File: config.mk
export PLATFORM = asap7
export DESIGN_NAME = isram_loader_flat
export DESIGN_NICKNAME = d
export VERILOG_FILES = /design/src/rtl/isram_loader_if.sv /design/src/rtl/isram_loader.sv /design/src/flat_wrapper.sv
export SDC_FILE = /design/constraint.sdc
export NUM_CORES = 1
export LEC_CHECK = 0
export ABC_AREA = 1
export BUFFER_PORTS_ARGS = -buffer_cell BUFx4_ASAP7_75t_R
export CORE_MARGIN = 1
export CORE_UTILIZATION = 57
export CORNER = WC
export DETAILED_ROUTE_END_ITERATION = 7
export GPL_ROUTABILITY_DRIVEN = 0
export PLACE_DENSITY = 0.82
export SYNTH_ARGS = -nofsm -noshare
export SYNTH_HDL_FRONTEND = slang
export SYNTH_SLANG_ARGS = --single-unit
File: constraint.sdc
# times in ps, capacitances in fF
create_clock -name clk -period 480 [get_ports clk]
set_input_delay 24 -clock clk [delete_from_list [all_inputs] [get_ports clk]]
set_output_delay 24 -clock clk [all_outputs]
set_load 10 [all_outputs]
File: src/rtl/isram_loader_if.sv
// isram_loader_if: instruction word stream in, SRAM byte write port out
// Ports:
//   s_valid/s_word/s_ready : valid/ready stream of 4*N-bit instruction words
//   w_en/addr/data         : byte-wide SRAM write port (addr/data are 0 when w_en=0)
// master = producer/SRAM side, slave = loader side
interface isram_loader_if #(parameter int M = 10, parameter int N = 8);
  logic           s_valid;
  logic [4*N-1:0] s_word;
  logic           s_ready;
  logic           w_en;
  logic [M-1:0]   addr;
  logic [N-1:0]   data;
  modport master (output s_valid, s_word, input s_ready, w_en, addr, data);
  modport slave  (input s_valid, s_word, output s_ready, w_en, addr, data);
endinterface

File: src/rtl/isram_loader.sv
// isram_loader: serializes stream words into byte writes to the instruction SRAM and holds the core until the image is loaded
// Ports:
//   clk, rst            : clock, asynchronous active-high reset
//   start               : one-cycle load request, sampled in IDLE/DONE only
//   base_addr           : byte address of the first word (multiple of 4)
//   word_count          : number of words to load
//   bus (slave)         : word stream in, SRAM byte write port out
//   busy, done, err     : load in progress, last load finished, last start rejected
//   cpu_hold            : core held off while high
module isram_loader #(
  parameter int M = 10,
  parameter int N = 8
) (
  input  logic         clk,
  input  logic         rst,
  input  logic         start,
  input  logic [M-1:0] base_addr,
  input  logic [M-2:0] word_count,
  isram_loader_if.slave bus,
  output logic         busy,
  output logic         done,
  output logic         err,
  output logic         cpu_hold
);
  typedef enum logic [1:0] {IDLE, WAIT_WORD, WRITE, DONE} state_t;
  state_t         r_state, w_next;
  logic [M-1:0]   r_cur;
  logic [M-2:0]   r_rem;
  logic [1:0]     r_k;
  logic [4*N-1:0] r_sh;
  logic           r_err;
  logic           w_ctl;
  logic           w_hs;
  logic           w_bad;
  logic [M+1:0]   w_end;
  assign w_ctl = (r_state == IDLE) || (r_state == DONE);
  assign w_hs  = bus.s_valid && bus.s_ready;
  // end address in M+2 bits so an exact fit at 2**M is accepted and large counts never wrap
  assign w_end = {2'b00, base_addr} + {1'b0, word_count, 2'b00};
  assign w_bad = (|base_addr[1:0]) || (w_end > {2'b01, {M{1'b0}}});
  always_ff @(posedge clk or posedge rst)
    if (rst) r_state <= IDLE;
    else     r_state <= w_next;
  always_comb begin
    w_next = r_state;
    case (r_state)
      IDLE, DONE: if (start) w_next = (w_bad || word_count == '0) ? DONE : WAIT_WORD;
      WAIT_WORD:  if (w_hs) w_next = WRITE;
      WRITE:      if (r_k == 2'd3) w_next = (r_rem == (M-1)'(1)) ? DONE : WAIT_WORD;
      default:    w_next = IDLE;
    endcase
  end
  always_ff @(posedge clk or posedge rst)
    if (rst) begin
      r_cur <= '0;
      r_rem <= '0;
      r_k   <= '0;
      r_sh  <= '0;
      r_err <= 1'b0;
    end else begin
      if (w_ctl && start) begin
        r_cur <= base_addr;
        r_rem <= word_count;
        r_err <= w_bad;
      end
      if (w_hs) begin
        r_sh <= bus.s_word;
        r_k  <= '0;
      end
      // the shift register presents the MSB byte first, landing it at the lowest address
      if (r_state == WRITE) begin
        r_k  <= r_k + 2'd1;
        r_sh <= r_sh << N;
        if (r_k == 2'd3) begin
          r_cur <= r_cur + M'(4);
          r_rem <= r_rem - (M-1)'(1);
        end
      end
    end
  assign bus.s_ready = r_state == WAIT_WORD;
  assign bus.w_en    = r_state == WRITE;
  assign bus.addr    = bus.w_en ? r_cur + M'(r_k) : '0;
  assign bus.data    = bus.w_en ? r_sh[4*N-1 -: N] : '0;
  assign busy        = (r_state == WAIT_WORD) || (r_state == WRITE);
  assign done        = r_state == DONE;
  assign err         = r_err;
  assign cpu_hold    = !(done && !r_err);
endmodule

File: src/flat_wrapper.sv
// flat-port wrapper written by rule: the top's interface ports become plain ports
module isram_loader_flat 
#(
  parameter int M = 10,
  parameter int N = 8
)
  (clk, rst, start, base_addr, word_count, busy, done, err, cpu_hold, bus_s_valid, bus_s_word, bus_s_ready, bus_w_en, bus_addr, bus_data);
  isram_loader_if #(.M(M), .N(N)) bus_i ();
  input  logic clk;
  input  logic rst;
  input  logic start;
  input  logic [M-1:0] base_addr;
  input  logic [M-2:0] word_count;
  output logic busy;
  output logic done;
  output logic err;
  output logic cpu_hold;
  input wire logic [$bits(bus_i.s_valid)-1:0] bus_s_valid;
  input wire logic [$bits(bus_i.s_word)-1:0] bus_s_word;
  output wire logic [$bits(bus_i.s_ready)-1:0] bus_s_ready;
  output wire logic [$bits(bus_i.w_en)-1:0] bus_w_en;
  output wire logic [$bits(bus_i.addr)-1:0] bus_addr;
  output wire logic [$bits(bus_i.data)-1:0] bus_data;
  assign bus_i.s_valid = bus_s_valid;
  assign bus_i.s_word = bus_s_word;
  assign bus_s_ready = bus_i.s_ready;
  assign bus_w_en = bus_i.w_en;
  assign bus_addr = bus_i.addr;
  assign bus_data = bus_i.data;
  isram_loader #(.M(M), .N(N)) u_core (.clk(clk), .rst(rst), .start(start), .base_addr(base_addr), .word_count(word_count), .bus(bus_i), .busy(busy), .done(done), .err(err), .cpu_hold(cpu_hold));
endmodule
File: asap7_excerpts/config.mk
# From asap7/config.mk (excerpt)
# A value set with ?= is a default, which the design's own settings replace.
export DONT_USE_CELLS          = *x1p*_ASAP7* *xp*_ASAP7*
export DONT_USE_CELLS          += SDF* ICG*
export MIN_ROUTING_LAYER       ?= M2
export MIN_CLK_ROUTING_LAYER   ?= M4
export MAX_ROUTING_LAYER       ?= M7
File: asap7_excerpts/tech.lef
# From asap7/lef/asap7_tech_1x_201209.lef (excerpt)
LAYER M2
  TYPE ROUTING ;
  DIRECTION HORIZONTAL ;
  WIDTH 0.018 ;
  PITCH 0.045 0.036 ;
END M2
LAYER M3
  TYPE ROUTING ;
  DIRECTION VERTICAL ;
  PITCH 0.036 ;
  WIDTH 0.018 ;
END M3
LAYER M4
  TYPE ROUTING ;
  DIRECTION HORIZONTAL ;
  PITCH 0.048 ;
  WIDTH 0.024 ;
END M4
LAYER M5
  TYPE ROUTING ;
  DIRECTION VERTICAL ;
  PITCH 0.048 ;
  WIDTH 0.024 ;
END M5
LAYER M6
  TYPE ROUTING ;
  DIRECTION HORIZONTAL ;
  PITCH 0.064 ;
  WIDTH 0.032 ;
END M6
LAYER M7
  TYPE ROUTING ;
  DIRECTION VERTICAL ;
  PITCH 0.064 ;
  WIDTH 0.032 ;
  TYPE ROUTING ;
  DIRECTION VERTICAL ;
END M7
# From asap7/lef/asap7sc7p5t_28_R_1x_220121a.lef (excerpt)
SITE asap7sc7p5t
  CLASS CORE ;
  SIZE 0.054 BY 0.270 ;
END asap7sc7p5t
File: asap7_excerpts/setRC.tcl
# From asap7/setRC.tcl (excerpt)
# kohm/um and fF/um, for estimates until the routed wires are extracted.
set_layer_rc -layer M2 -resistance 4.62311E-02 -capacitance 1.84542E-01
set_layer_rc -layer M3 -resistance 3.63251E-02 -capacitance 1.53955E-01
set_layer_rc -layer M4 -resistance 2.03083E-02 -capacitance 1.89434E-01
set_layer_rc -layer M5 -resistance 1.93005E-02 -capacitance 1.71593E-01
set_layer_rc -layer M6 -resistance 1.18619E-02 -capacitance 1.76146E-01
set_layer_rc -layer M7 -resistance 1.25311E-02 -capacitance 1.47030E-01
set_wire_rc -signal -resistance 3.23151E-02 -capacitance 1.73323E-01
set_wire_rc -clock -resistance 5.13971E-02 -capacitance 1.44549E-01
File: asap7_excerpts/cells.lib
/* An excerpt, not the whole library; the values are those that the flow read. It holds, for a
   selection of cell families, the type with the most instances after synthesis of the first run.
   Some cells of the worst setup path after synthesis of the first run are included. Some of that
   path's arcs have their delay table, with only the index points near the path's slews and loads.
   Where several tables fit an arc's edges, the slowest sets its delay; tables that set no delay on
   this path are left out. Further tables are examples, with their first few index points only.
   Units and nominal conditions, the same in each file, are given once. Everything else is left out.
   */
/* asap7/lib/NLDM/asap7sc7p5t_AO_RVT_SS_nldm_211120.lib.gz */
library (asap7sc7p5t_AO_RVT_SS_nldm_211120) {
  delay_model : table_lookup;
  capacitive_load_unit (1,ff);
  leakage_power_unit : "1pW";
  time_unit : "1ps";
  voltage_unit : "1V";
  nom_temperature : 100;
  nom_voltage : 0.63;
  operating_conditions (PVT_0P63V_100C) {
    process : 1;
    temperature : 100;
    voltage : 0.63;
  }
  cell (AO21x1_ASAP7_75t_R) {
    area : 0.08748;
    leakage_power () {
      value : 1595.57;
    }
    pin (Y) {
      direction : output;
      function : "(A1 * A2) + (B)";
    }
    pin (A1) {
      direction : input;
      capacitance : 0.514506;
      rise_capacitance : 0.514506;
      fall_capacitance : 0.50706;
    }
    pin (A2) {
      direction : input;
      capacitance : 0.528252;
      rise_capacitance : 0.528014;
      fall_capacitance : 0.528252;
    }
    pin (B) {
      direction : input;
      capacitance : 0.529141;
      rise_capacitance : 0.525341;
      fall_capacitance : 0.529141;
    }
  }
}
/* asap7/lib/NLDM/asap7sc7p5t_INVBUF_RVT_SS_nldm_220122.lib.gz */
library (asap7sc7p5t_INVBUF_RVT_SS_nldm_211120) {
  lu_table_template (delay_template_7x7_x1) {
    variable_1 : input_net_transition;
    variable_2 : total_output_net_capacitance;
  }
  power_lut_template (power_template_7x7_x1) {
    variable_1 : input_transition_time;
    variable_2 : total_output_net_capacitance;
  }
  cell (BUFx2_ASAP7_75t_R) {
    area : 0.0729;
    pin (Y) {
      direction : output;
      function : "A";
      timing () {
        related_pin : "A";
        timing_sense : positive_unate;
        timing_type : combinational;
        cell_fall (delay_template_7x7_x1) {
          index_1 ("5, 10, 20");
          index_2 ("1.44, 2.88, 5.76");
          values ( \
            "27.6902, 32.3373, 40.2369", \
            "29.3422, 33.9744, 41.8852", \
            "32.9584, 37.607, 45.5072" \
          );
        }
      }
    }
    pin (A) {
      direction : input;
      capacitance : 0.5065;
      rise_capacitance : 0.5065;
      fall_capacitance : 0.506375;
    }
  }
  cell (INVx1_ASAP7_75t_R) {
    area : 0.04374;
    leakage_power () {
      value : 707.158;
    }
    pin (Y) {
      direction : output;
      function : "!A";
      internal_power () {
        related_pin : "A";
        rise_power (power_template_7x7_x1) {
          index_1 ("5, 10");
          index_2 ("0.72, 1.44, 2.88");
          values ( \
            "0.0958784, 0.0973585, 0.0984107", \
            "0.0931376, 0.0952473, 0.0964876" \
          );
        }
      }
    }
    pin (A) {
      direction : input;
      capacitance : 0.578766;
      rise_capacitance : 0.578766;
      fall_capacitance : 0.578112;
    }
  }
}
/* asap7/lib/NLDM/asap7sc7p5t_SEQ_RVT_SS_nldm_220123.lib */
library (asap7sc7p5t_SEQ_RVT_SS_nldm_220123) {
  power_lut_template (passive_power_template_7x1) {
    variable_1 : input_transition_time;
  }
  cell (DFFASRHQNx1_ASAP7_75t_R) {
    area : 0.37908;
    leakage_power () {
      value : 4004.39;
    }
    pin (QN) {
      direction : output;
      function : "IQN";
    }
    pin (CLK) {
      direction : input;
      capacitance : 0.433982;
      rise_capacitance : 0.433982;
      fall_capacitance : 0.433396;
      internal_power () {
        when : "(!D * !RESETN * !SETN * !QN)";
        rise_power (passive_power_template_7x1) {
          index_1 ("5, 10");
          values ( \
            "0.212268, 0.210696" \
          );
        }
      }
    }
    pin (D) {
      direction : input;
      capacitance : 0.527811;
      rise_capacitance : 0.527811;
      fall_capacitance : 0.521693;
    }
    pin (RESETN) {
      direction : input;
      capacitance : 0.704025;
      rise_capacitance : 0.704025;
      fall_capacitance : 0.701066;
    }
    pin (SETN) {
      direction : input;
      capacitance : 1.02641;
      rise_capacitance : 1.02641;
      fall_capacitance : 1.0259;
    }
    ff (IQN,IQNN) {
      clear : "!SETN";
      clocked_on : "CLK";
      next_state : "!D";
      preset : "!RESETN";
    }
  }
}
/* asap7/lib/NLDM/asap7sc7p5t_SIMPLE_RVT_SS_nldm_211120.lib.gz */
library (asap7sc7p5t_SIMPLE_RVT_SS_nldm_211120) {
  lu_table_template (delay_template_7x7_x1) {
    variable_1 : input_net_transition;
    variable_2 : total_output_net_capacitance;
  }
  cell (AND3x1_ASAP7_75t_R) {
    area : 0.08748;
    leakage_power () {
      value : 1507.8;
    }
    pin (Y) {
      direction : output;
      function : "(A * B * C)";
      timing () {
        related_pin : "B";
        timing_sense : positive_unate;
        timing_type : combinational;
        cell_rise (delay_template_7x7_x1) {
          index_1 ("20, 40, 80");
          index_2 ("5.76, 11.52");
          values ( \
            "72.458, 109.476", \
            "77.1528, 114.174", \
            "85.4191, 122.484" \
          );
        }
      }
    }
    pin (A) {
      direction : input;
      capacitance : 0.548668;
      rise_capacitance : 0.547046;
      fall_capacitance : 0.548668;
    }
    pin (B) {
      direction : input;
      capacitance : 0.511133;
      rise_capacitance : 0.511133;
      fall_capacitance : 0.501984;
    }
    pin (C) {
      direction : input;
      capacitance : 0.510343;
      rise_capacitance : 0.510343;
      fall_capacitance : 0.499426;
    }
  }
  cell (FAx1_ASAP7_75t_R) {
    area : 0.20412;
    pin (CON) {
      direction : output;
      function : "(!A * !B) + (!A * !CI) + (!B * !CI)";
      timing () {
        related_pin : "CI";
        timing_sense : negative_unate;
        timing_type : combinational;
        when : "(!A * B)";
        cell_rise (delay_template_7x7_x1) {
          index_1 ("10, 20, 40");
          index_2 ("0.72, 1.44");
          values ( \
            "29.31, 38.8267", \
            "32.0129, 41.5366", \
            "38.159, 47.5405" \
          );
        }
      }
    }
    pin (SN) {
      direction : output;
      function : "(A * B * !CI) + (A * !B * CI) + (!A * B * CI) + (!A * !B * !CI)";
    }
    pin (A) {
      direction : input;
      capacitance : 1.68142;
      rise_capacitance : 1.68142;
      fall_capacitance : 1.67812;
    }
    pin (B) {
      direction : input;
      capacitance : 1.83977;
      rise_capacitance : 1.83875;
      fall_capacitance : 1.83977;
    }
    pin (CI) {
      direction : input;
      capacitance : 1.3961;
      rise_capacitance : 1.3915;
      fall_capacitance : 1.3961;
    }
  }
  cell (NAND2x1_ASAP7_75t_R) {
    area : 0.08748;
    leakage_power () {
      value : 1019.9;
    }
    pin (Y) {
      direction : output;
      function : "(!A) + (!B)";
      timing () {
        related_pin : "A";
        timing_sense : negative_unate;
        timing_type : combinational;
        cell_fall (delay_template_7x7_x1) {
          index_1 ("20, 40, 80");
          index_2 ("1.44, 2.88, 5.76");
          values ( \
            "18.1063, 24.5065, 37.1576", \
            "22.4295, 29.7093, 42.6", \
            "28.7459, 37.6811, 52.6073" \
          );
        }
      }
    }
    pin (A) {
      direction : input;
      capacitance : 0.924899;
      rise_capacitance : 0.924899;
      fall_capacitance : 0.89242;
    }
    pin (B) {
      direction : input;
      capacitance : 0.924444;
      rise_capacitance : 0.924352;
      fall_capacitance : 0.924444;
    }
  }
}
# == Use of the excerpt's cells after synthesis of the first run ==
# synth_cells_by_type
lib_cell,count,area_um2
INVx1,72,3.149
DFFASRHQNx1,56,21.228
AND3x1,33,2.887
AO21x1,32,2.799
NAND2x1,31,2.712
BUFx2,28,2.041
FAx1,1,0.204
other types (28),175,20.470
total,428,55.491

# == Worst setup path after synthesis of the first run, arc by arc ==
# No wires, ideal clock.
# synth_launch
path_type,register to output
launch_clock_arrival_ps,0.0
# synth_arcs
lib_cell,pins,edges,in_slew_ps,load_fF,arc_delay_ps
DFFASRHQNx1,CLK -> QN,rise -> fall,0.0,3.38,105.6
OR2x2,B -> Y,fall -> fall,64.8,0.51,47.7
BUFx2,A -> Y,fall -> fall,14.6,1.94,32.6
FAx1,CI -> CON,fall -> rise,17.4,0.51,28.5
BUFx2,A -> Y,rise -> rise,57.3,4.69,52.6
NAND2x1,A -> Y,rise -> fall,39.8,2.02,25.3
OR3x1,A -> Y,fall -> fall,26.6,1.47,50.8
NAND2x1,B -> Y,fall -> rise,27.3,0.51,18.0
AND3x1,B -> Y,rise -> rise,26.4,10.00,101.2
# synth_capture
arrival_time_ps,462.4
required_time_ps,456.0
path_slack_ps,-6.4

==> results by group, run 1 <==
Drt
  • Vias per cell: 6.80
  • DRC: 0
  • DR iter-0 viols: 184
  • M3 WL: 656 um
  • Average wire per standard cell: 1.81 um
  • DR WL M4: 174 um
  • Routed via count: 4860
  • Wl on M2: 406 um
  • DRT Pass-1 Iters: 4
  • WL final: 1290 um
  • Detail Route Antenna Nets: 0

Worst setup path
  • Worst Setup Start Kind: flop
  • CP max FO: 3
  • CP required: 456 ps
  • Crit path DAT: 510 ps
  • Type of the worst setup path: reg2out
  • Crit end category: output pin

Timing
  • Final period utilization: 111%
  • Worst setup margin: -54.0 ps
  • Minimum clock period after layout: 534 ps
  • Setup TNS: -329 ps
  • Pin slew with the least headroom to its limit: 239 ps
  • Max-slew headroom: 25.4%
  • Final Hold Fails: 0
  • Pins Over Slew Limit: 0
  • Final setup fails: 8
  • FMAX: 1870 MHz
  • RSZ-0062 raised after global routing: yes
  • Fin Clk Skew: 12.0 ps

Run status
  • Outcome: finished, violations left
  • Failing checks: negative setup slack

Placement
  • Port bufs: 78
  • # placed instances: 616
  • HPWL Detailed: 896 um

Global route
  • Total congestion overflow: 0
  • Number of global-route vias before repair: 4519
  • Pin count of the biggest net entering global routing: 52
  • First-pass GRT wire length: 2090 um
  • All-Layer GR Usage: 11.3%

CTS
  • Clock transition at the registers of the reported paths: 76 ps
  • Clk buf depth: 2
  • Inserted Clock Buffers: 5
  • H-tree Lvls: 2
  • Sink Count: 56
  • TritonCTS clock tree: built
  • Root buffer selected by CTS: BUFx2
  • Worst-Skew Late Latency: 90 ps

Pwr
  • Max VDD drop: 5740 uV
  • Total chip power: 0.690 mW
  • Leakage: 784 nW
  • PwrDens: 9260 mW/mm^2

Worst hold path
  • Hold Crit Class: in2reg

Finish
  • # nets final: 698
  • Commonest non-fill, non-tap cell in the layout: BUFx2
  • Antenna cell count: 0
  • Area delta synth->final: 34.4%
  • Ratio of cells with drive above 1 in the final layout: 40.7%
  • Fin cells: 715
  • Most frequent cells in the layout: 107 x BUFx2, 70 x BUFx4, 69 x INVx1, 56 x DFFASRHQNx1, 56 x TIEHIx1

Floorplan
  • Die width: 11.9 um
  • Core box area: 95.5 sq um
  • Die Ht: 11.9 um
  • Die area: 141 sq um
  • # IOs: 79
  • Cell Rows: 36
  • Initial Utilization: 58.1%

Logic synthesis
  • Synthesized area: 55.5 sq um
  • Main synth FF type: DFFASRHQNx1
  • Mapped Cells: 428
  • FF+latch count, synth: 56
  • Register area share after synthesis: 38.3%
  • Ys Warns: 1
  • Syn avg cell area: 0.130 sq um
  • Synth cell types: 35
  • Post-synth ARST share: 100%

Flow run
  • Max-Cap Viols: 0
==> registers in the layout (all words and copies together) (netlist names) <==
register / count
u_core.r_cur: 10
u_core.r_k: 2
u_core.r_rem: 9
u_core.r_sh: 32
u_core.r_state: 2
u_core.err: 1
==> stage by stage <==
step	setup WS, ps	area (sq um)	hold WS [ps]	utilization, %
2_1_floorplan	16.9	57.9	34.6	-
3_3_place_gp	25.4	66.5	75.3	69.6
3_5_place_dp	12.3	66.5	75.2	69.6
4_1_cts	-53.3	73.8	0.137	77.2
5_1_grt	-63.0	74.6	0.618	78.1
6_report	-54.0	74.6	0.757	78.1
==> logic make-up after synthesis <==
family                     share of synthesized area [%]
and+or+nand+nor                                     21.2
AOI/OAI and AO/OA                                   24.0
buffers and inverters                               11.3
DFF                                                 38.3
xor gates and xnor gates                            4.39
adders and majority gates                          0.841
other                                             0.0788
==> synth_stat cells (2+ instances only) <==
cell	count	area share, %
AND2x2	15	2.4
OA211x2	2	0.42
OR3x1	2	0.32
OR2x2	4	0.63
XOR2x2	8	2.3
AO221x1	19	5.0
OA21x2	10	1.8
AOI21x1	10	2.1
AO22x1	2	0.47
BUFx2	28	3.7
AO32x1	26	5.5
AOI22x1	2	0.53
AND3x1	33	5.2
INVx2	4	0.42
BUFx6f	4	1.1
NAND3x1	2	0.58
NOR3x1	2	0.58
NAND2x1	31	4.9
MAJx2	2	0.47
OAI21x1	15	3.2
XNOR2x2	5	1.4
DFFASRHQNx1	56	38
OR4x1	3	0.55
INVx1	72	5.7
BUFx3	2	0.32
AO21x1	32	5.0
NOR2x1	23	3.6
NOR2x2	7	1.8
==> metal layers <==
| metal | up-vias | share of wire, % | global-route usage, % |
|---|---|---|---|
| M4 | 68 | 13 | 2.21 |
| M2 | 2567 | 31 | 26.3 |
| M7 | - | 0 | 0 |
| M1 | 1802 | - | - |
| M5 | 0 | 4.2 | 2.98 |
| M3 | 423 | 51 | 23.8 |
| M6 | 0 | 0 | 0 |
==> worst paths after layout <==
| path | startpoint | endpoint | slack, ps | cells after the start |
|---|---|---|---|---|
| max | u_core.r_cur[0] | bus_addr[9] | -54 | 8 |
| min | word_count[7] | u_core.r_rem[7] | 0.8 | 3 |
| max reg2reg | u_core.r_state[1] | u_core.r_sh[1] | 14 | 6 |
| min reg2reg | u_core.r_sh[9] | u_core.r_sh[9] | 100 | 2 |
| max in group asynchronous | rst | u_core.r_sh[8] | 324 | 4 |
| min in group asynchronous | rst | u_core.r_rem[3] | 11 | 3 |
==> what timing repair did <==
item,4_1_cts,5_1_grt
hold buffers,72,7
setup buffers,8,4
endpoints found under the hold margin,88,7
resized for setup,28,1
setup endpoints to repair,10,26
pin swaps,9,5
==> where the power goes <==
part | total (mW) | leakage (nW) | internal [mW] | switching [mW]
Sequential | 0.201 | 125 | 0.172 | 0.0295
Combinational | 0.439 | 649 | 0.188 | 0.250
Clock | 0.0501 | 10.4 | 0.0165 | 0.0336
==> worst max-delay path: stages (launching register included) <==
cell	delay (ps)
DFFASRHQNx1	112
OR2x2	48
FAx1	62
BUFx3	49
AND2x4	31
INVx3	12
OR3x1	41
AND3x1	29
BUFx6f	36
==> layout make-up <==
type                    count  area, sq um
repair buffers            186         16.3
multi-input cells         260         28.2
fillers                   455         20.9
tie cells                  56         2.45
well taps                  72         2.10
flip-flops and latches     56         21.2
clock inverters             1       0.0875
inverters                  77         3.53
clock buffers               7        0.612
Note: power is estimated with default switching activity, not from simulation.
==> run 2: changes to the inputs <==
Settings changed: SETUP_SLACK_MARGIN from default to 10.0.
==> run 2 against run 1 <==
Compared with the run above: the run still ends with negative setup slack unresolved; critical path depth is the same; design area shrank 0.66%; clock skew shrank 0.56 ps; clock power shrank 1%; die area is the same; worst setup slack gained 2.6 ps; routed wire length shrank 0.70%; combinational power shrank 2%; sequential share of layout area grew 0.19 points; sequential power is essentially flat; global-route usage shrank 0.18 points; register-to-register slack gained 20 ps; largest cell class unchanged; largest power group unchanged; highest routed layer is now M6.
==> results by group, run 2 (synthesis gave the netlist of run 1 again) <==
Run status
  • Outcome: finished, violations left (unchanged)
  • Failing checks: negative setup slack (unchanged)

Finish
  • Top Registers: u_core.r_sh x32, u_core.r_cur x10, u_core.r_rem x9 (unchanged)
  • Fill cells: 472 (was 455)
  • Area delta synth->final: 33.5% (was 34.4%)
  • Biggest register: u_core.r_sh (unchanged)
  • Final Cell Area: 74.1 sq um (was 74.6 sq um)
  • Most frequent cells in the layout: 100 x BUFx2, 69 x INVx1, 69 x BUFx4, 56 x DFFASRHQNx1, 56 x TIEHIx1 (was 107 x BUFx2, 70 x BUFx4, 69 x INVx1, 56 x DFFASRHQNx1, 56 x TIEHIx1)
  • # nets final: 691 (was 698)
  • Max reg flops: 32 (unchanged)
  • Ratio of cells with drive above 1 in the final layout: 40.1% (was 40.7%)
  • Commonest non-fill, non-tap cell in the layout: BUFx2 (unchanged)
  • Antenna cell count: 0 (unchanged)

Placement
  • HPWL Detailed: 896 um (unchanged)
  • Port bufs: 78 (unchanged)
  • Area post-placement: 66.5 sq um (unchanged)
  • Post-place setup slack: 12.3 ps (unchanged)

Timing
  • Final period utilization: 111% (about the same)
  • RSZ-0062 raised after global routing: yes (unchanged)
  • FMAX: 1880 MHz (was 1870 MHz)
  • Pin slew with the least headroom to its limit: 239 ps (about the same)
  • Fin Clk Skew: 11.4 ps (was 12.0 ps)
  • Final setup fails: 8 (unchanged)
  • Minimum clock period after layout: 531 ps (was 534 ps)
  • Pins Over Slew Limit: 0 (unchanged)
  • Final Hold Fails: 0 (unchanged)
  • Max-slew headroom: 25.4% (about the same)
  • Worst setup margin: -51.4 ps (was -54.0 ps)

Floorplan
  • Cell Rows: 36 (unchanged)
  • Die area: 141 sq um (unchanged)
  • # IOs: 79 (unchanged)
  • Die width: 11.9 um (unchanged)
  • Initial Utilization: 58.1% (unchanged)
  • Core box area: 95.5 sq um (unchanged)
  • Die Ht: 11.9 um (unchanged)

Drt
  • Routed via count: 4850 (was 4860)
  • Wl on M2: 413 um (was 406 um)
  • DRT Pass-1 Iters: 4 (unchanged)
  • Average wire per standard cell: 1.81 um (about the same)
  • DRC: 0 (unchanged)
  • DR iter-0 viols: 234 (was 184)
  • WL final: 1280 um (was 1290 um)
  • Vias per cell: 6.85 (was 6.80)
  • Detail Route Antenna Nets: 0 (unchanged)
  • DR WL M4: 161 um (was 174 um)
  • M3 WL: 658 um (was 656 um)

Global route
  • All-Layer GR Usage: 11.2% (was 11.3%)
  • Number of global-route vias before repair: 4471 (was 4519)
  • Total congestion overflow: 0 (unchanged)
  • Pin count of the biggest net entering global routing: 52 (unchanged)
  • First-pass GRT wire length: 2060 um (was 2090 um)

CTS
  • Worst-Skew Late Latency: 89 ps (was 90 ps)
  • H-tree Lvls: 2 (unchanged)
  • TritonCTS clock tree: built (unchanged)
  • Clk buf depth: 2 (unchanged)
  • Root buffer selected by CTS: BUFx2 (unchanged)
  • Sink Count: 56 (unchanged)
  • Clock transition at the registers of the reported paths: 74 ps (was 76 ps)
  • Inserted Clock Buffers: 5 (unchanged)

Pwr
  • Leakage: 771 nW (was 784 nW)
  • Net Sw Frac: 45.5% (was 45.3%)
  • Flop pwr share: 29.5% (was 29.2%)
  • Max VDD drop: 5750 uV (was 5740 uV)
  • Pint: 0.371 mW (was 0.377 mW)
  • Total chip power: 0.682 mW (was 0.690 mW)
  • Clock power frac: 7.3% (about the same)
  • Comb power frac: 63.2% (was 63.6%)
  • P_sw: 0.310 mW (was 0.313 mW)
  • PwrDens: 9210 mW/mm^2 (was 9260 mW/mm^2)

Worst setup path
  • Worst R2R Path Depth: 7 (was 6)
  • Type of the worst setup path: reg2out (unchanged)
  • Crit path DAT: 507 ps (was 510 ps)
  • CP required: 456 ps (about the same)
  • Worst Setup Start Kind: flop (unchanged)
  • CP max FO: 3 (unchanged)
  • Crit end category: output pin (unchanged)

Worst hold path
  • WHS Path Cells: 3 (unchanged)
  • Hold Crit Class: in2reg (unchanged)

Flow run
  • Max-Cap Viols: 0 (unchanged)
run 2: final timing paths:
kind	from	endpoint	slack (ps)
min reg2reg	u_core.r_sh[6]	u_core.r_sh[6]	96
max	u_core.r_cur[0]	bus_addr[9]	-51
max reg2reg	u_core.r_state[1]	u_core.r_state[1]	33
max in group asynchronous	rst	u_core.r_sh[8]	322
min	word_count[7]	u_core.r_rem[7]	3
min in group asynchronous	rst	u_core.r_rem[3]	14
run 2: cell type report:
type	instances	area [sq um]	area share, %
clock buffer	7	0.612	0.826
clock inverter	1	0.0875	0.118
inverter	77	3.53	4.76
multi-input combinational	260	28.2	38.1
sequential	56	21.2	28.7
tap	72	2.10	2.83
tie	56	2.45	3.31
timing repair buffer	179	15.8	21.4
run 2: what timing repair did:
item,4_1_cts,5_1_grt
endpoints found under the hold margin,88,7
setup buffers,9,3
pin swaps,9,5
setup endpoints to repair,27,18
hold buffers,65,7
resized for setup,28,2
run 2: layer usage:
layer / share of wire, % / up-vias / GRT usage (%)
M2: 32 / 2580 / 26.3
M1: - / 1788 / -
M3: 51 / 424 / 23.1
M4: 13 / 55 / 2.21
M5: 3.7 / 3 / 2.80
M7: 0 / - / 0
M6: 0.16 / 0 / 0
run 2: per-stage QoR:
stage / util (%) / TNS, ps / hold WS, ps / instances
after global routing: 77.6 / -409 / 0.618 / 708
after floorplan: - / 0 / 34.6 / 483
after CTS: 76.8 / -298 / 0.137 / 698
final: 77.6 / -310 / 2.73 / 708
after detailed placement: 69.6 / 0 / 75.2 / 616
after global placement: 69.6 / 0 / 75.3 / 616
run 2: power by group through the flow:
stage               Sequential (mW)  Combinational, mW  Clock, mW
floorplan                     0.204              0.339          0
global placement              0.205              0.391          0
detailed placement            0.206              0.397          0
CTS                           0.201              0.424     0.0496
global route                  0.204              0.447     0.0522
finish                        0.202              0.431     0.0496
run 2: critical path: stages (launching register included):
cell and delay [ps]:
DFFASRHQNx1 112, OR2x2 48, FAx1 62, BUFx3 49, AND2x4 31, INVx3 12, OR3x1 41, AND3x1 29
BUFx6f 36
==> run 3: changes to the inputs <==
Settings changed: CORE_UTILIZATION 57 to 58, CTS_BUF_LIST from default to BUFx8_ASAP7_75t_R, PLACE_DENSITY 0.82 to 0.84.
==> run 3 against run 2 <==
Compared with the run above: the flow still finishes with violations (negative setup slack); fmax grew 7.1%; clock skew shrank 7.8 ps; clock power grew 28%; combinational power shrank 3%; sequential cell count is the same; routed wire length shrank 8.4%; global-route usage shrank 0.62 points; design area shrank 6.4%; total power grew 0.12%; cell count shrank 10%; via count shrank 11%; sequential power is essentially flat; largest power group unchanged.
==> results by group, run 3 (synthesis gave the netlist of run 1 again) <==
Flow run
  • Max-Cap Viols: 0 (unchanged)

CTS
  • Clk buf depth: 2 (unchanged)
  • TritonCTS clock tree: built (unchanged)
  • Clock transition at the registers of the reported paths: 29 ps (was 74 ps)
  • H-tree Lvls: 2 (unchanged)
  • Root buffer selected by CTS: BUFx8 (was BUFx2)
  • Sink Count: 56 (unchanged)
  • Inserted Clock Buffers: 5 (unchanged)
  • Worst-Skew Late Latency: 70 ps (was 89 ps)

Pwr
  • Net Sw Frac: 44.7% (was 45.5%)
  • Total chip power: 0.683 mW (was 0.682 mW)
  • Max VDD drop: 3900 uV (was 5750 uV)
  • P_sw: 0.305 mW (was 0.310 mW)
  • Pint: 0.377 mW (was 0.371 mW)
  • Flop pwr share: 29.4% (was 29.5%)
  • Comb power frac: 61.2% (was 63.2%)
  • Leakage: 709 nW (was 771 nW)
  • PwrDens: 9850 mW/mm^2 (was 9210 mW/mm^2)
  • Clock power frac: 9.3% (was 7.3%)

Timing
  • FMAX: 2020 MHz (was 1880 MHz)
  • Final period utilization: 103% (was 111%)
  • Minimum clock period after layout: 496 ps (was 531 ps)
  • Fin Clk Skew: 3.61 ps (was 11.4 ps)
  • Setup TNS: -31.6 ps (was -310 ps)
  • Final Hold Fails: 0 (unchanged)
  • Pin slew with the least headroom to its limit: 265 ps (was 239 ps)
  • Worst setup margin: -16.2 ps (was -51.4 ps)
  • RSZ-0062 raised after global routing: yes (unchanged)
  • Pins Over Slew Limit: 0 (unchanged)
  • Final setup fails: 2 (was 8)
  • Max-slew headroom: 17.1% (was 25.4%)

Drt
  • DRC: 0 (unchanged)
  • WL final: 1180 um (was 1280 um)
  • Vias per cell: 6.80 (was 6.85)
  • Detail Route Antenna Nets: 0 (unchanged)
  • Average wire per standard cell: 1.84 um (was 1.81 um)
  • Routed via count: 4333 (was 4850)
  • DR iter-0 viols: 120 (was 234)
  • DRT Pass-1 Iters: 4 (unchanged)

Placement
  • HPWL Detailed: 903 um (was 896 um)
  • Port bufs: 78 (unchanged)

Worst setup path
  • Crit path DAT: 472 ps (was 507 ps)
  • CP max FO: 3 (unchanged)
  • Crit end category: output pin (unchanged)
  • Worst setup path start: u_core.r_k[0] (was u_core.r_cur[0])
  • Worst Setup Start Kind: flop (unchanged)
  • RR Startpoint: u_core.r_state[0] (was u_core.r_state[1])
  • Type of the worst setup path: reg2out (unchanged)
  • CP required: 456 ps (about the same)

Finish
  • Ratio of cells with drive above 1 in the final layout: 32.5% (was 40.1%)
  • Fill cells: 451 (was 472)
  • Biggest register: u_core.r_sh (unchanged)
  • Area delta synth->final: 25.0% (was 33.5%)
  • Top Registers: u_core.r_sh x32, u_core.r_cur x10, u_core.r_rem x9 (unchanged)
  • Sequential Area: 21.2 sq um (unchanged)
  • Commonest non-fill, non-tap cell in the layout: INVx1 (was BUFx2)
  • Area occupied by multi-input gates: 28.2 sq um (unchanged)
  • Antenna cell count: 0 (unchanged)
  • # nets final: 622 (was 691)
  • Max reg flops: 32 (unchanged)
  • Most frequent cells in the layout: 71 x INVx1, 70 x BUFx4, 56 x DFFASRHQNx1, 56 x TIEHIx1, 32 x AO21x1 (was 100 x BUFx2, 69 x INVx1, 69 x BUFx4, 56 x DFFASRHQNx1, 56 x TIEHIx1)

Global route
  • Number of global-route vias before repair: 4125 (was 4471)
  • Total congestion overflow: 0 (unchanged)
  • All-Layer GR Usage: 10.5% (was 11.2%)
  • Pin count of the biggest net entering global routing: 57 (was 52)
  • First-pass GRT wire length: 1930 um (was 2060 um)

Worst hold path
  • Hold Path Origin: bus_s_word[31] (was word_count[7])
  • Hold Crit Class: in2reg (unchanged)

Floorplan
  • # IOs: 79 (unchanged)
  • Die Ht: 11.8 um (was 11.9 um)
  • Core box area: 91.9 sq um (was 95.5 sq um)
  • Die width: 11.8 um (was 11.9 um)
  • Initial Utilization: 60.4% (was 58.1%)
  • Cell Rows: 35 (was 36)
  • Die area: 139 sq um (was 141 sq um)

Run status
  • Outcome: finished, violations left (unchanged)
  • Failing checks: negative setup slack (unchanged)
run 3: worst max-delay path, cell delays in order (launching register included):
cell,delay [ps]
DFFASRHQNx1,98
OR2x2,49
FAx1,59
BUFx3,48
AND2x4,31
INVx3,12
OR3x1,41
AND3x1,28
BUFx6f,36
run 3: path summary, 6_finish.rpt:
check	slack (ps)	cells after the start	end
setup / recovery	-16	8	bus_addr[9]
hold / removal	3	2	u_core.r_sh[31]
setup reg to reg	25	8	u_core.r_rem[2]
hold reg to reg	98	2	u_core.r_sh[3]
max in group asynchronous	392	2	u_core.r_sh[18]
min in group asynchronous	23	2	u_core.r_rem[7]
run 3: per-layer routing:
layer,routed length (um),up-vias,track usage [%]
M7,0,-,0
M6,0,0,0
M5,38,0,2.12
M4,119,47,2.72
M3,636,301,23.5
M2,381,2333,22.7
M1,-,1652,-
run 3: power by group through the flow:
| stage | Clock, mW | Sequential, mW | Combinational (mW) |
|---|---|---|---|
| after floorplan | 0 | 0.204 | 0.339 |
| after global placement | 0 | 0.204 | 0.389 |
| after detailed placement | 0 | 0.206 | 0.394 |
| after CTS | 0.0648 | 0.201 | 0.414 |
| after global routing | 0.0671 | 0.204 | 0.435 |
| final | 0.0637 | 0.201 | 0.418 |
run 3: repair_timing:
item                       4_1_cts  5_1_grt
hold endpoints to repair        10        0
hold buffers                    10        0
setup endpoints to repair        8       44
setup buffers                    6        3
gates resized for setup         23        5
pin swaps                        4        4
run 3: stage by stage:
step | hold slack [ps] | util (%) | area (sq um) | cells | worst slack, ps
6_report | 2.51 | 75.5 | 69.3 | 637 | -16.2
5_1_grt | 1.20 | 75.5 | 69.3 | 637 | -29.9
4_1_cts | 2.09 | 75.2 | 69.0 | 634 | -15.3
3_5_place_dp | 76.3 | 72.0 | 66.2 | 610 | 13.1
3_3_place_gp | 75.4 | 72.0 | 66.2 | 610 | 22.9
2_1_floorplan | 34.6 | - | 57.9 | 483 | 16.9
run 3: area by class of cell:
class | instances | area share, %
Clock inverter | 3 | 0.273
Inverter | 77 | 5.09
Timing Repair Buffer | 110 | 15.6
Multi-Input combinational cell | 260 | 40.7
Tap cell | 70 | 2.94
Clock buffer | 5 | 1.26
Tie cell | 56 | 3.53
Sequential cell | 56 | 30.6
